**config.mk**
```make
export PLATFORM = ihp-sg13g2
export DESIGN_NAME = apb_regfile_slave
export DESIGN_NICKNAME = d
export VERILOG_FILES = /design/src/rtl/apb_slv_pkg.sv /design/src/rtl/apb_slv_regbank.sv /design/src/rtl/apb_regfile_slave.sv
export SDC_FILE = /design/constraint.sdc
export NUM_CORES = 1
export LEC_CHECK = 0
export BUFFER_PORTS_ARGS = -buffer_cell sg13g2_buf_2
export CELL_PAD_IN_SITES_DETAIL_PLACEMENT = 0
export CELL_PAD_IN_SITES_GLOBAL_PLACEMENT = 1
export CORE_UTILIZATION = 45
export CTS_BUF_LIST = sg13g2_buf_8
export DETAILED_ROUTE_END_ITERATION = 16
export GPL_TIMING_DRIVEN = 0
export PLACE_DENSITY_LB_ADDON = 0.1
export SYNTH_ARGS = -nofsm -noshare
export SYNTH_HDL_FRONTEND = slang
export SYNTH_SLANG_ARGS = --single-unit
```
**constraint.sdc**
```tcl
create_clock -name PCLK -period 1.3 [get_ports PCLK]
set_input_delay 0.13 -clock PCLK [delete_from_list [all_inputs] [get_ports PCLK]]
set_output_delay 0.13 -clock PCLK [all_outputs]
set_load 0.02 [all_outputs]
```
**src/rtl/apb_slv_pkg.sv**
```systemverilog
// Shared types and constants for the APB register-file completer.
// Optional feature macro: APB_SLV_ERR_EN (see apb_regfile_slave.sv).
package apb_slv_pkg;

   // Transfer sequencing states of the completer
   typedef enum logic [1:0] {
      IDLE   = 2'd0,
      SETUP  = 2'd1,
      ACCESS = 2'd2
   } state_e;

   localparam int ADDR_W_DEF = 4;
   localparam int DATA_W_DEF = 8;

   // Address of the read-only ID register (the last address of the map)
   localparam logic [3:0] ID_ADDR = 4'hF;

   // Largest supported wait-state count and the counter width that holds it
   localparam int MAX_WAIT = 7;
   localparam int CNT_W    = $clog2(MAX_WAIT + 1);

endpackage

```
**src/rtl/apb_slv_regbank.sv**
```systemverilog
// Register bank: (2**ADDR_W - 1) read/write registers plus a constant ID
// register at the all-ones address. Synchronous write, combinational read.
// Optional feature macro: none (the bank itself never raises errors).
module apb_slv_regbank
   import apb_slv_pkg::*;
#(
   parameter int                ADDR_W   = ADDR_W_DEF,
   parameter int                DATA_W   = DATA_W_DEF,
   parameter logic [DATA_W-1:0] ID_VALUE = 8'hA5
) (
   input  logic              clk,
   input  logic              rst_n,
   input  logic              we,
   input  logic [ADDR_W-1:0] waddr,
   input  logic [DATA_W-1:0] wdata,
   input  logic [ADDR_W-1:0] raddr,
   output logic [DATA_W-1:0] rdata
);

   localparam int NUM_RW = (2 ** ADDR_W) - 1;

   logic [DATA_W-1:0] regs_q [NUM_RW];
   logic [DATA_W-1:0] regs_d [NUM_RW];

   // Next-state of the storage: only the addressed RW register takes the
   // write; the ID address matches no storage slot, so writes there vanish.
   always_comb begin
      for (int i = 0; i < NUM_RW; i++) begin
         regs_d[i] = regs_q[i];
         if (we && (waddr == ADDR_W'(i))) begin
            regs_d[i] = wdata;
         end
      end
   end

   // Storage flops, cleared by the synchronous active-low reset
   always_ff @(posedge clk) begin
      for (int i = 0; i < NUM_RW; i++) begin
         if (!rst_n) begin
            regs_q[i] <= '0;
         end else begin
            regs_q[i] <= regs_d[i];
         end
      end
   end

   // Read mux: ID constant by default, replaced by any matching RW register
   always_comb begin
      rdata = ID_VALUE;
      for (int i = 0; i < NUM_RW; i++) begin
         if (raddr == ADDR_W'(i)) begin
            rdata = regs_q[i];
         end
      end
   end

endmodule

```
**src/rtl/apb_regfile_slave.sv**
```systemverilog
// APB3 completer in front of a small register file.
//
// Handshake: a transfer begins when PSEL=1 and PENABLE=0 are sampled in IDLE
// (setup phase); address, direction and write data are captured on that
// edge. The following cycles are the access phase: PREADY stays low for
// WAIT_STATES cycles and then is high for exactly one cycle, during which
// PRDATA (reads) and PSLVERR are valid. The transfer completes on the edge
// where PSEL & PENABLE & PREADY are all 1; writes commit on that edge. Dropping
// PSEL before completion abandons the transfer without a write.
//
// Optional feature macro: APB_SLV_ERR_EN. When defined, a write to the ID
// register completes with PSLVERR=1; otherwise PSLVERR is always 0 and such
// writes are silently discarded. WAIT_STATES must be within 0..MAX_WAIT.
module apb_regfile_slave
   import apb_slv_pkg::*;
#(
   parameter int                ADDR_W      = ADDR_W_DEF,
   parameter int                DATA_W      = DATA_W_DEF,
   parameter int                WAIT_STATES = 1,
   parameter logic [DATA_W-1:0] ID_VALUE    = 8'hA5
) (
   input  logic              PCLK,
   input  logic              PRESETn,
   input  logic              PSEL,
   input  logic              PENABLE,
   input  logic              PWRITE,
   input  logic [ADDR_W-1:0] PADDR,
   input  logic [DATA_W-1:0] PWDATA,
   output logic [DATA_W-1:0] PRDATA,
   output logic              PREADY,
   output logic              PSLVERR
);

   localparam logic [ADDR_W-1:0] ID_SEL = '1;

   state_e            state_q, state_d;
   logic [CNT_W-1:0]  cnt_q, cnt_d;
   logic [ADDR_W-1:0] addr_q, addr_d;
   logic [DATA_W-1:0] wdata_q, wdata_d;
   logic              write_q, write_d;

   logic              ready;
   logic              bank_we;
   logic [DATA_W-1:0] bank_rdata;

   // Completion cycle: a transfer is in flight, its wait count has run out
   // and the requester is still presenting the access phase.
   assign ready   = (state_q != IDLE) && PSEL && PENABLE && (cnt_q == '0);
   assign bank_we = ready && write_q && (addr_q != ID_SEL);

   // Next-state and capture logic for the transfer sequencer
   always_comb begin
      state_d = state_q;
      cnt_d   = cnt_q;
      addr_d  = addr_q;
      wdata_d = wdata_q;
      write_d = write_q;
      case (state_q)
         IDLE: begin
            // PENABLE high without a setup phase is ignored here
            if (PSEL && !PENABLE) begin
               state_d = SETUP;
               addr_d  = PADDR;
               wdata_d = PWDATA;
               write_d = PWRITE;
               cnt_d   = CNT_W'(WAIT_STATES);
            end
         end
         SETUP, ACCESS: begin
            if (!PSEL) begin
               state_d = IDLE;
               cnt_d   = '0;
            end else if (ready) begin
               state_d = IDLE;
            end else begin
               state_d = ACCESS;
               if (cnt_q != '0) begin
                  cnt_d = cnt_q - CNT_W'(1);
               end
            end
         end
         default: begin
            state_d = IDLE;
            cnt_d   = '0;
         end
      endcase
   end

   // Sequencer and capture registers with synchronous active-low reset
   always_ff @(posedge PCLK) begin
      if (!PRESETn) begin
         state_q <= IDLE;
         cnt_q   <= '0;
         addr_q  <= '0;
         wdata_q <= '0;
         write_q <= 1'b0;
      end else begin
         state_q <= state_d;
         cnt_q   <= cnt_d;
         addr_q  <= addr_d;
         wdata_q <= wdata_d;
         write_q <= write_d;
      end
   end

   apb_slv_regbank #(
      .ADDR_W   (ADDR_W),
      .DATA_W   (DATA_W),
      .ID_VALUE (ID_VALUE)
   ) u_regbank (
      .clk   (PCLK),
      .rst_n (PRESETn),
      .we    (bank_we),
      .waddr (addr_q),
      .wdata (wdata_q),
      .raddr (addr_q),
      .rdata (bank_rdata)
   );

   // APB response drive: data and error only during the completion cycle
   always_comb begin
      PREADY  = ready;
      PRDATA  = (ready && !write_q) ? bank_rdata : '0;
`ifdef APB_SLV_ERR_EN
      PSLVERR = ready && write_q && (addr_q == ID_SEL);
`else
      PSLVERR = 1'b0;
`endif
   end

endmodule

```
==> results of run 1 <==
-- state kept, by name, summed over array words and instances (netlist names) --
register	flops
wdata_q	8
addr_q	4
state_q	2
cnt_q	3
u_regbank.regs_q	120
write_q	1
-- power groups by stage --
stage | logic [mW] | registers (mW) | clock network, mW
after global placement | 0.390 | 5.84 | 0
after detailed placement | 0.429 | 5.84 | 0
after CTS | 0.568 | 5.80 | 4.21
after global routing | 0.649 | 5.80 | 4.43
final | 0.608 | 5.80 | 4.19
after floorplan | 0.270 | 5.83 | 0
-- cell families after synthesis --
group           count (synthesis)
simple gates                  263
compound gates                197
flops                         138
buf+inv                        94
mux                            35
other cells                     2
xor+xnor                        1
-- metal layers --
metal / GRT usage / up-vias
Metal1: - / 3271
Metal5: 0 / -
Metal2: 0.268 / 3119
Metal4: 0.0159 / 22
Metal3: 0.178 / 307
-- worst min-delay path by stage --
stage                     slack (ns)                     from                 endpoint  cells after the start
after floorplan                 0.24                     PSEL                 cnt_q[0]                      2
after global placement          0.28  u_regbank.regs_q[1][23]  u_regbank.regs_q[1][23]                      2
after detailed placement        0.28  u_regbank.regs_q[1][23]  u_regbank.regs_q[1][23]                      2
after CTS                       0.03                     PSEL                 cnt_q[0]                      3
after global routing            0.05                     PSEL                 cnt_q[0]                      3
final                           0.06                     PSEL                 cnt_q[0]                      3
-- cells in the mapped netlist, types with 9 or more instances --
cell	count
nor2_1	13
buf_1	37
a221oi_1	13
nor2b_1	10
nand2_1	20
and2_1	36
mux2_1	32
buf_2	27
dfrbpq_1	138
a22oi_1	25
buf_4	10
nand2b_1	9
nand2_2	9
nand3_1	138
inv_1	18
a21oi_1	21
o21ai_1	137
-- what timing repair did --
item	4_1_cts	5_1_grt
pin swaps	37	20
hold buffers	0	0
hold endpoints to repair	0	0
setup buffers	47	17
endpoints found under the setup margin	135	135
resized for setup	197	45
-- worst min-delay path: cells and delay by family --
kind                   cells  cell delay, ns
AO/OA/AOI/OAI              1            0.07
AND/OR/NAND/NOR            1            0.04
buffers and inverters      1            0.08
-- stage by stage --
step	setup TNS [ns]	utilization	setup WS (ns)	cells
6_report	-5.69	0.651	-0.348	1062
5_1_grt	-14.38	0.651	-0.418	1062
4_1_cts	-5.10	0.631	-0.337	1047
3_5_place_dp	-30.21	0.525	-0.679	947
3_3_place_gp	-9.91	0.510	-0.324	891
2_1_floorplan	0	-	0.00226	867
-- cell type report --
class | instances | area (sq um) | area share
clock inverter | 10 | 54.4 | 0.00308
tie | 139 | 1010 | 0.0571
clock buffer | 49 | 1160 | 0.0654
buffer | 69 | 1070 | 0.0608
timing repair buffer | 143 | 2350 | 0.133
multi-input combinational | 496 | 5140 | 0.291
inverter | 18 | 114 | 0.00647
sequential | 138 | 6770 | 0.383
-- layout by cell type (no fill, tap or decap), types with 4 or more instances in the layout --
| master | n |
|---|---|
| a21oi_1 | 15 |
| inv_1 | 25 |
| buf_4 | 19 |
| buf_1 | 78 |
| nand3_1 | 138 |
| nor4_2 | 5 |
| o21ai_1 | 137 |
| nor3_1 | 4 |
| dfrbpq_1 | 132 |
| nor2_2 | 4 |
| mux2_1 | 32 |
| a221oi_1 | 13 |
| buf_2 | 39 |
| nand4_1 | 7 |
| nor2_1 | 11 |
| buf_16 | 20 |
| nand2b_1 | 8 |
| a21oi_2 | 6 |
| buf_8 | 105 |
| and2_1 | 36 |
| nor2b_1 | 4 |
| nor2b_2 | 6 |
| dfrbpq_2 | 6 |
| nand2_2 | 12 |
| a22oi_1 | 25 |
| nand2_1 | 17 |
| tiehi | 138 |
==> impl_metrics.csv, run 1 <==
group,metric,value,unit
synthesis,netlist.area_leader.share,0.536,
pwr,p_total,10.6,mW
die,core.rowCount,43,
cts,clk_pin_slew_worst_paths,0.03,ns
sta,timing.final.ws_setup,-0.348,ns
min_path,hold_class,"in -> reg",
synthesis,synth_comb_area_leader,"simple AND/OR/NAND/NOR gates",
detailed_routing,drc,0,
worst_setup_path,reg2reg_setup_slack,-0.15,ns
finish,fin_area,17700,sq um
place,place.detailed.hpwl,26300,um
worst_setup_path,reg2regPathDepth,11,
global_routing,grt_usage,0.113,
run_status,status,"finished, violations left",
synthesis,synth_cells,730,
place,gp_congestion,0.550,
sta,drv_fanout,1,
detailed_routing,wirelength,34900,um
synthesis,synth_compound_area_frac,0.151,
die,die_x,202,um
worst_setup_path,max_stage_delay,0.21,ns
worst_setup_path,timing.rr.start,"addr_q[1]",
cts,tritoncts,"built",
global_routing,grt_pass1_wl,51000,um
cts,htree_num_levels,5,
finish,drive_gt1_frac,0.214,
pwr,p_per_area,600,nW/um^2
worst_setup_path,cp.required,1.17,ns
worst_setup_path,crit_end,"PRDATA[6]",
detailed_routing,wl_metal3,15400,um
pwr,seqPwrFrac,0.547,
sta,worst_slew_pin_slew,0.336,ns
sta,whs,0.0604,ns
synthesis,synth-simple-area-share,0.192,
sta,rsz0062_at_grt,"yes",
worst_setup_path,rr_endpoint,"u_regbank.regs_q[1][5]",
synthesis,synthFlopType,"dfrbpq_1",
sta,slew_headroom,0.866,
worst_setup_path,cp_num_cells,9,
detailed_routing,route.metal4.wl,2810,um
sta,slew_violations,0,
pwr,total_leakage_power,737,nW
synthesis,synth.distinct_cells,32,
sta,clock.fmax,607,MHz
finish,fillers,1326,
synthesis,synth_area,12600,sq um
pwr,p_int,8.83,mW
detailed_routing,wire_per_inst,32.8,um
die,taps,0,
global_routing,antenna_found_initial,0,
pwr,pwr-share-clk,0.396,
synthesis,synthMuxAreaShare,0.0551,
pwr,p_switching,1.77,mW
worst_setup_path,crit_type,"reg -> out",
sta,final-hold-violation-count,0,
cts,clk_latency,0.31,ns
synthesis,synth.avg_cell_area,17.3,sq um
cts,numCtsBuffers,49,
worst_setup_path,startpoint_type,"flop",
worst_setup_path,slowest_stage,"nor2b_2",
worst_setup_path,crit_path_end_kind,"output port",
synthesis,ys_ff_latch,138,
synthesis,synth_top_cell_by_area,"dfrbpq_1",
place,dpl-instance-area,14200,sq um
synthesis,synth_xor_area_frac,0.00115,
detailed_routing,first_pass_iters,5,
sta,fin_crit_sh,1.27,
finish,fin_nets,1071,
synthesis,yosys_warnings,2,
detailed_routing,vias_per_cell,6.33,
sta,final.min_clock_period,1.65,ns
worst_setup_path,worst-path-buf-inv,4,
detailed_routing,top_layer,"Metal5",
die,start_util,0.465,
global_routing,grt_start_max_net_pins,17,
detailed_routing,drtIter0Drc,593,
sta,setup_viol,71,
detailed_routing,wl_metal2,16500,um
die,io_pins,27,
sta,fin_worst_skew,0.00710,ns
cts,clockBufferDepth,3,
worst_setup_path,cp_max_fo,8,
die,core-area,27200,sq um
worst_setup_path,cp-startpoint,"addr_q[0]",
synthesis,synth_area_leaders,"dfrbpq_1, nand3_1, o21ai_1, mux2_1, and2_1",
cts,root_buffer,"buf_8",
detailed_routing,vias,6719,
place,io_buffer_count,24,
worst_setup_path,crit_family,"buffers and inverters",
pwr,combPwrFrac,0.057,
die,die-area,41000,sq um
global_routing,grt_remaining_overflow,0,
global_routing,first_global_vias,6799,
worst_setup_path,path_cells,"buf_8 -> buf_16 -> nor2b_2 -> buf_1 -> nand3_1 -> a21oi_2 -> nor4_2 -> a21oi_2 -> buf_8",
pwr,peakVddDrop,0.00854,V
finish,area_delta_synth_final,40.0,%
run_status,violations,"max-fanout violations, negative setup slack",
detailed_routing,antenna_left,0,
cts,cts.sinks,138,
synthesis,ys_seq_area_frac,0.536,
die,fp.dieH,202,um
pwr,swShare,0.167,
flow_run,maxCapViolCount,0,
worst_setup_path,critPathArrivalTime,1.52,ns
finish,n_antenna_cell,0,
Power figures use the tool's default switching activity.
==> inputs of run 2 (changes only) <==
--- a/config.mk
+++ b/config.mk
@@ -5,14 +5,17 @@
 export SDC_FILE = /design/constraint.sdc
 export NUM_CORES = 1
 export LEC_CHECK = 0
+export ABC_AREA = 1
 export BUFFER_PORTS_ARGS = -buffer_cell sg13g2_buf_2
 export CELL_PAD_IN_SITES_DETAIL_PLACEMENT = 0
 export CELL_PAD_IN_SITES_GLOBAL_PLACEMENT = 1
 export CORE_UTILIZATION = 45
 export CTS_BUF_LIST = sg13g2_buf_8
 export DETAILED_ROUTE_END_ITERATION = 16
+export GPL_ROUTABILITY_DRIVEN = 1
 export GPL_TIMING_DRIVEN = 0
 export PLACE_DENSITY_LB_ADDON = 0.1
 export SYNTH_ARGS = -nofsm -noshare
 export SYNTH_HDL_FRONTEND = slang
+export SYNTH_HIERARCHICAL = 1
 export SYNTH_SLANG_ARGS = --single-unit
==> run 2 against run 1 <==
Net effect:
- the run still ends with max-fanout violations, negative setup slack unresolved
- total power increased by 7.3%
- wire length increased by 0.19%
- die area increased by 2.6%
- critical endpoint is now state_q[1]
- largest cell class unchanged
- highest routed layer unchanged
==> impl_metrics.csv, run 2 <==
group,metric,value,unit
run_status,status,"finished, violations left",
run_status,violations,"max-fanout violations, negative setup slack",
sta,fin_crit_sh,1.51,
global_routing,grt_start_max_net_pins,17,
worst_setup_path,cp-startpoint,"cnt_q[0]",
sta,final.min_clock_period,1.96,ns
finish,fin_area,18600,sq um
worst_setup_path,cp.required,1.49,ns
pwr,seqPwrFrac,0.517,
cts,cts.sinks,138,
sta,slew_violations,0,
place,dpl-instance-area,14600,sq um
synthesis,ys_seq_area_frac,0.519,
cts,clockBufferDepth,3,
die,taps,0,
finish,regMostFlops,"u_regbank/regs_q",
synthesis,synth_xor_area_frac,0.00112,
place,place.detailed.hpwl,24200,um
flow_run,maxCapViolCount,0,
synthesis,synthFlopType,"dfrbpq_1",
synthesis,synth_area,13000,sq um
pwr,p_per_area,612,nW/um^2
cts,htree_num_levels,5,
finish,drive_gt1_frac,0.251,
place,gp_congestion,0.524,
pwr,p_total,11.4,mW
detailed_routing,vias,7172,
synthesis,synth_top_cell_by_area,"dfrbpq_1",
die,core.rowCount,44,
detailed_routing,wirelength,34900,um
finish,largestRegisters,"u_regbank/regs_q x120, wdata_q x8, addr_q x4",
synthesis,synth.avg_cell_area,15.0,sq um
worst_setup_path,crit_end,"state_q[1]",
global_routing,grt_remaining_overflow,0,
sta,final-hold-violation-count,0,
pwr,p_switching,2.31,mW
pwr,pwr-share-clk,0.371,
die,fp.dieH,205,um
worst_setup_path,reg2reg_setup_slack,-0.66,ns
die,die-area,42100,sq um
worst_setup_path,critPathArrivalTime,2.15,ns
synthesis,synthMuxAreaShare,0,
finish,fillers,1448,
synthesis,synth_cells,866,
sta,timing.final.ws_setup,-0.660,ns
die,io_pins,27,
worst_setup_path,crit_path_end_kind,"flop",
cts,clk_latency,0.31,ns
sta,rsz0062_at_grt,"yes",
die,core-area,28200,sq um
worst_setup_path,startpoint_type,"flop",
die,start_util,0.462,
sta,whs,0.0349,ns
global_routing,antenna_found_initial,0,
detailed_routing,vias_per_cell,5.66,
detailed_routing,drtIter0Drc,501,
detailed_routing,drc,0,
pwr,p_int,9.06,mW
synthesis,netlist.area_leader.share,0.519,
worst_setup_path,cp_max_fo,3,
synthesis,synth_compound_area_frac,0.231,
synthesis,ys_ff_latch,138,
pwr,peakVddDrop,0.0147,V
min_path,hold_class,"in -> reg",
sta,fin_worst_skew,0.00560,ns
finish,largest_reg_flops,120,
synthesis,synth.distinct_cells,32,
global_routing,grt_usage,0.107,
place,dp_slack,-0.859,ns
worst_setup_path,crit_type,"reg -> reg",
cts,tritoncts,"built",
place,io_buffer_count,24,
synthesis,yosysMostFrequentCell,"a21oi_1",
finish,final_common_cell,"inv_1",
global_routing,first_global_vias,6917,
sta,slew_headroom,0.869,
sta,drv_fanout,1,
sta,worst_slew_pin_slew,0.329,ns
synthesis,synthTopCellsByCount,"a21oi_1, inv_1, o21ai_1",
detailed_routing,antenna_left,0,
synthesis,synth-simple-area-share,0.135,
pwr,swShare,0.203,
detailed_routing,wire_per_inst,27.5,um
finish,n_antenna_cell,0,
cts,root_buffer,"buf_8",
pwr,combPwrFrac,0.113,
worst_setup_path,rr_endpoint,"state_q[1]",
finish,fin_nets,1277,
sta,setup_viol,129,
detailed_routing,first_pass_iters,5,
worst_setup_path,timing.rr.start,"cnt_q[0]",
cts,clk_pin_slew_worst_paths,0.03,ns
sta,clock.fmax,510,MHz
synthesis,synth_area_leaders,"dfrbpq_1, a21oi_1, o21ai_1, inv_1, nand2_2",
finish,area_delta_synth_final,42.8,%
worst_setup_path,reg2regPathDepth,25,
synthesis,synth_comb_area_leader,"compound AO/OA/AOI/OAI gates",
die,die_x,205,um
cts,numCtsBuffers,49,
finish,final_cell_mix,"inv_1, o21ai_1, a21oi_1, tiehi, buf_1",
pwr,total_leakage_power,734,nW
synthesis,yosys_warnings,5,
finish,post-route-util,0.660,
global_routing,grt_pass1_wl,49700,um
## run 2: power by group through the flow
stage / registers (mW) / logic [mW] / clock network (mW)
floorplan: 5.92 / 0.641 / 0
global placement: 5.94 / 0.958 / 0
detailed placement: 5.92 / 1.02 / 0
CTS: 5.87 / 1.16 / 4.24
global route: 5.88 / 1.40 / 4.45
finish: 5.88 / 1.28 / 4.22
## run 2: per-layer routing
metal / part of all wire / track usage / wire length [um]
Metal5: 0.00014 / 0 / 5
Metal4: 0.051 / 0.00412 / 1770
Metal3: 0.44 / 0.171 / 15300
Metal2: 0.51 / 0.264 / 17800
## run 2: worst max-delay path, stage by stage, from the launching register on
cell and delay, ns:
dfrbpq_2 0.19, inv_2 0.04, nand2_2 0.07, nor3_2 0.10, buf_1 0.10, buf_1 0.07, buf_1 0.07, buf_2 0.07
buf_2 0.06, buf_2 0.06, buf_2 0.06, buf_1 0.06, buf_1 0.07, buf_1 0.07, buf_1 0.06, buf_1 0.07
buf_1 0.06, buf_1 0.07, buf_1 0.06, buf_1 0.06, buf_1 0.06, buf_1 0.06, buf_1 0.06, buf_1 0.07
buf_1 0.06, nor4_1 0.03
## run 2: worst min-delay path by stage
| stage | depth (start not counted) | end | slack [ns] | from |
|---|---|---|---|---|
| after global placement | 2 | wdata_q[4] | 0.27 | wdata_q[4] |
| after CTS | 3 | write_q | 0.02 | PWRITE |
| after global routing | 3 | write_q | 0.01 | PWRITE |
| after detailed placement | 2 | wdata_q[4] | 0.28 | wdata_q[4] |
| after floorplan | 2 | state_q[1] | 0.25 | PSEL |
| final | 3 | write_q | 0.03 | PWRITE |
## run 2: cell type report
type | instances | area, sq um | area share
Buffer | 57 | 749 | 0.0403
Clock buffer | 49 | 1160 | 0.0622
Clock inverter | 10 | 54.4 | 0.00293
Inverter | 158 | 924 | 0.0497
Multi-Input combinational cell | 510 | 4980 | 0.268
Sequential cell | 138 | 6770 | 0.364
Tie cell | 139 | 1010 | 0.0543
Timing Repair Buffer | 207 | 2940 | 0.158
## run 2: cells by family after synthesis
logic type | after synthesis
AO/OA/AOI/OAI | 323
AND/OR/NAND/NOR | 186
other | 3
XOR/XNOR | 1
buffers and inverters | 215
flip-flops | 138
## run 2: per-stage QoR
step,cells,TNS (ns)
CTS,1203,-26.37
detailed placement,1079,-55.22
global route,1268,-59.89
finish,1268,-47.71
global placement,1026,-40.19
floorplan,1002,0
## run 2: repair_timing
action,4_1_cts,5_1_grt
endpoints found under the setup margin,134,135
endpoints found under the hold margin,0,0
resized for setup,111,145
setup buffers,65,67
hold buffers,0,0
pin swaps,29,35
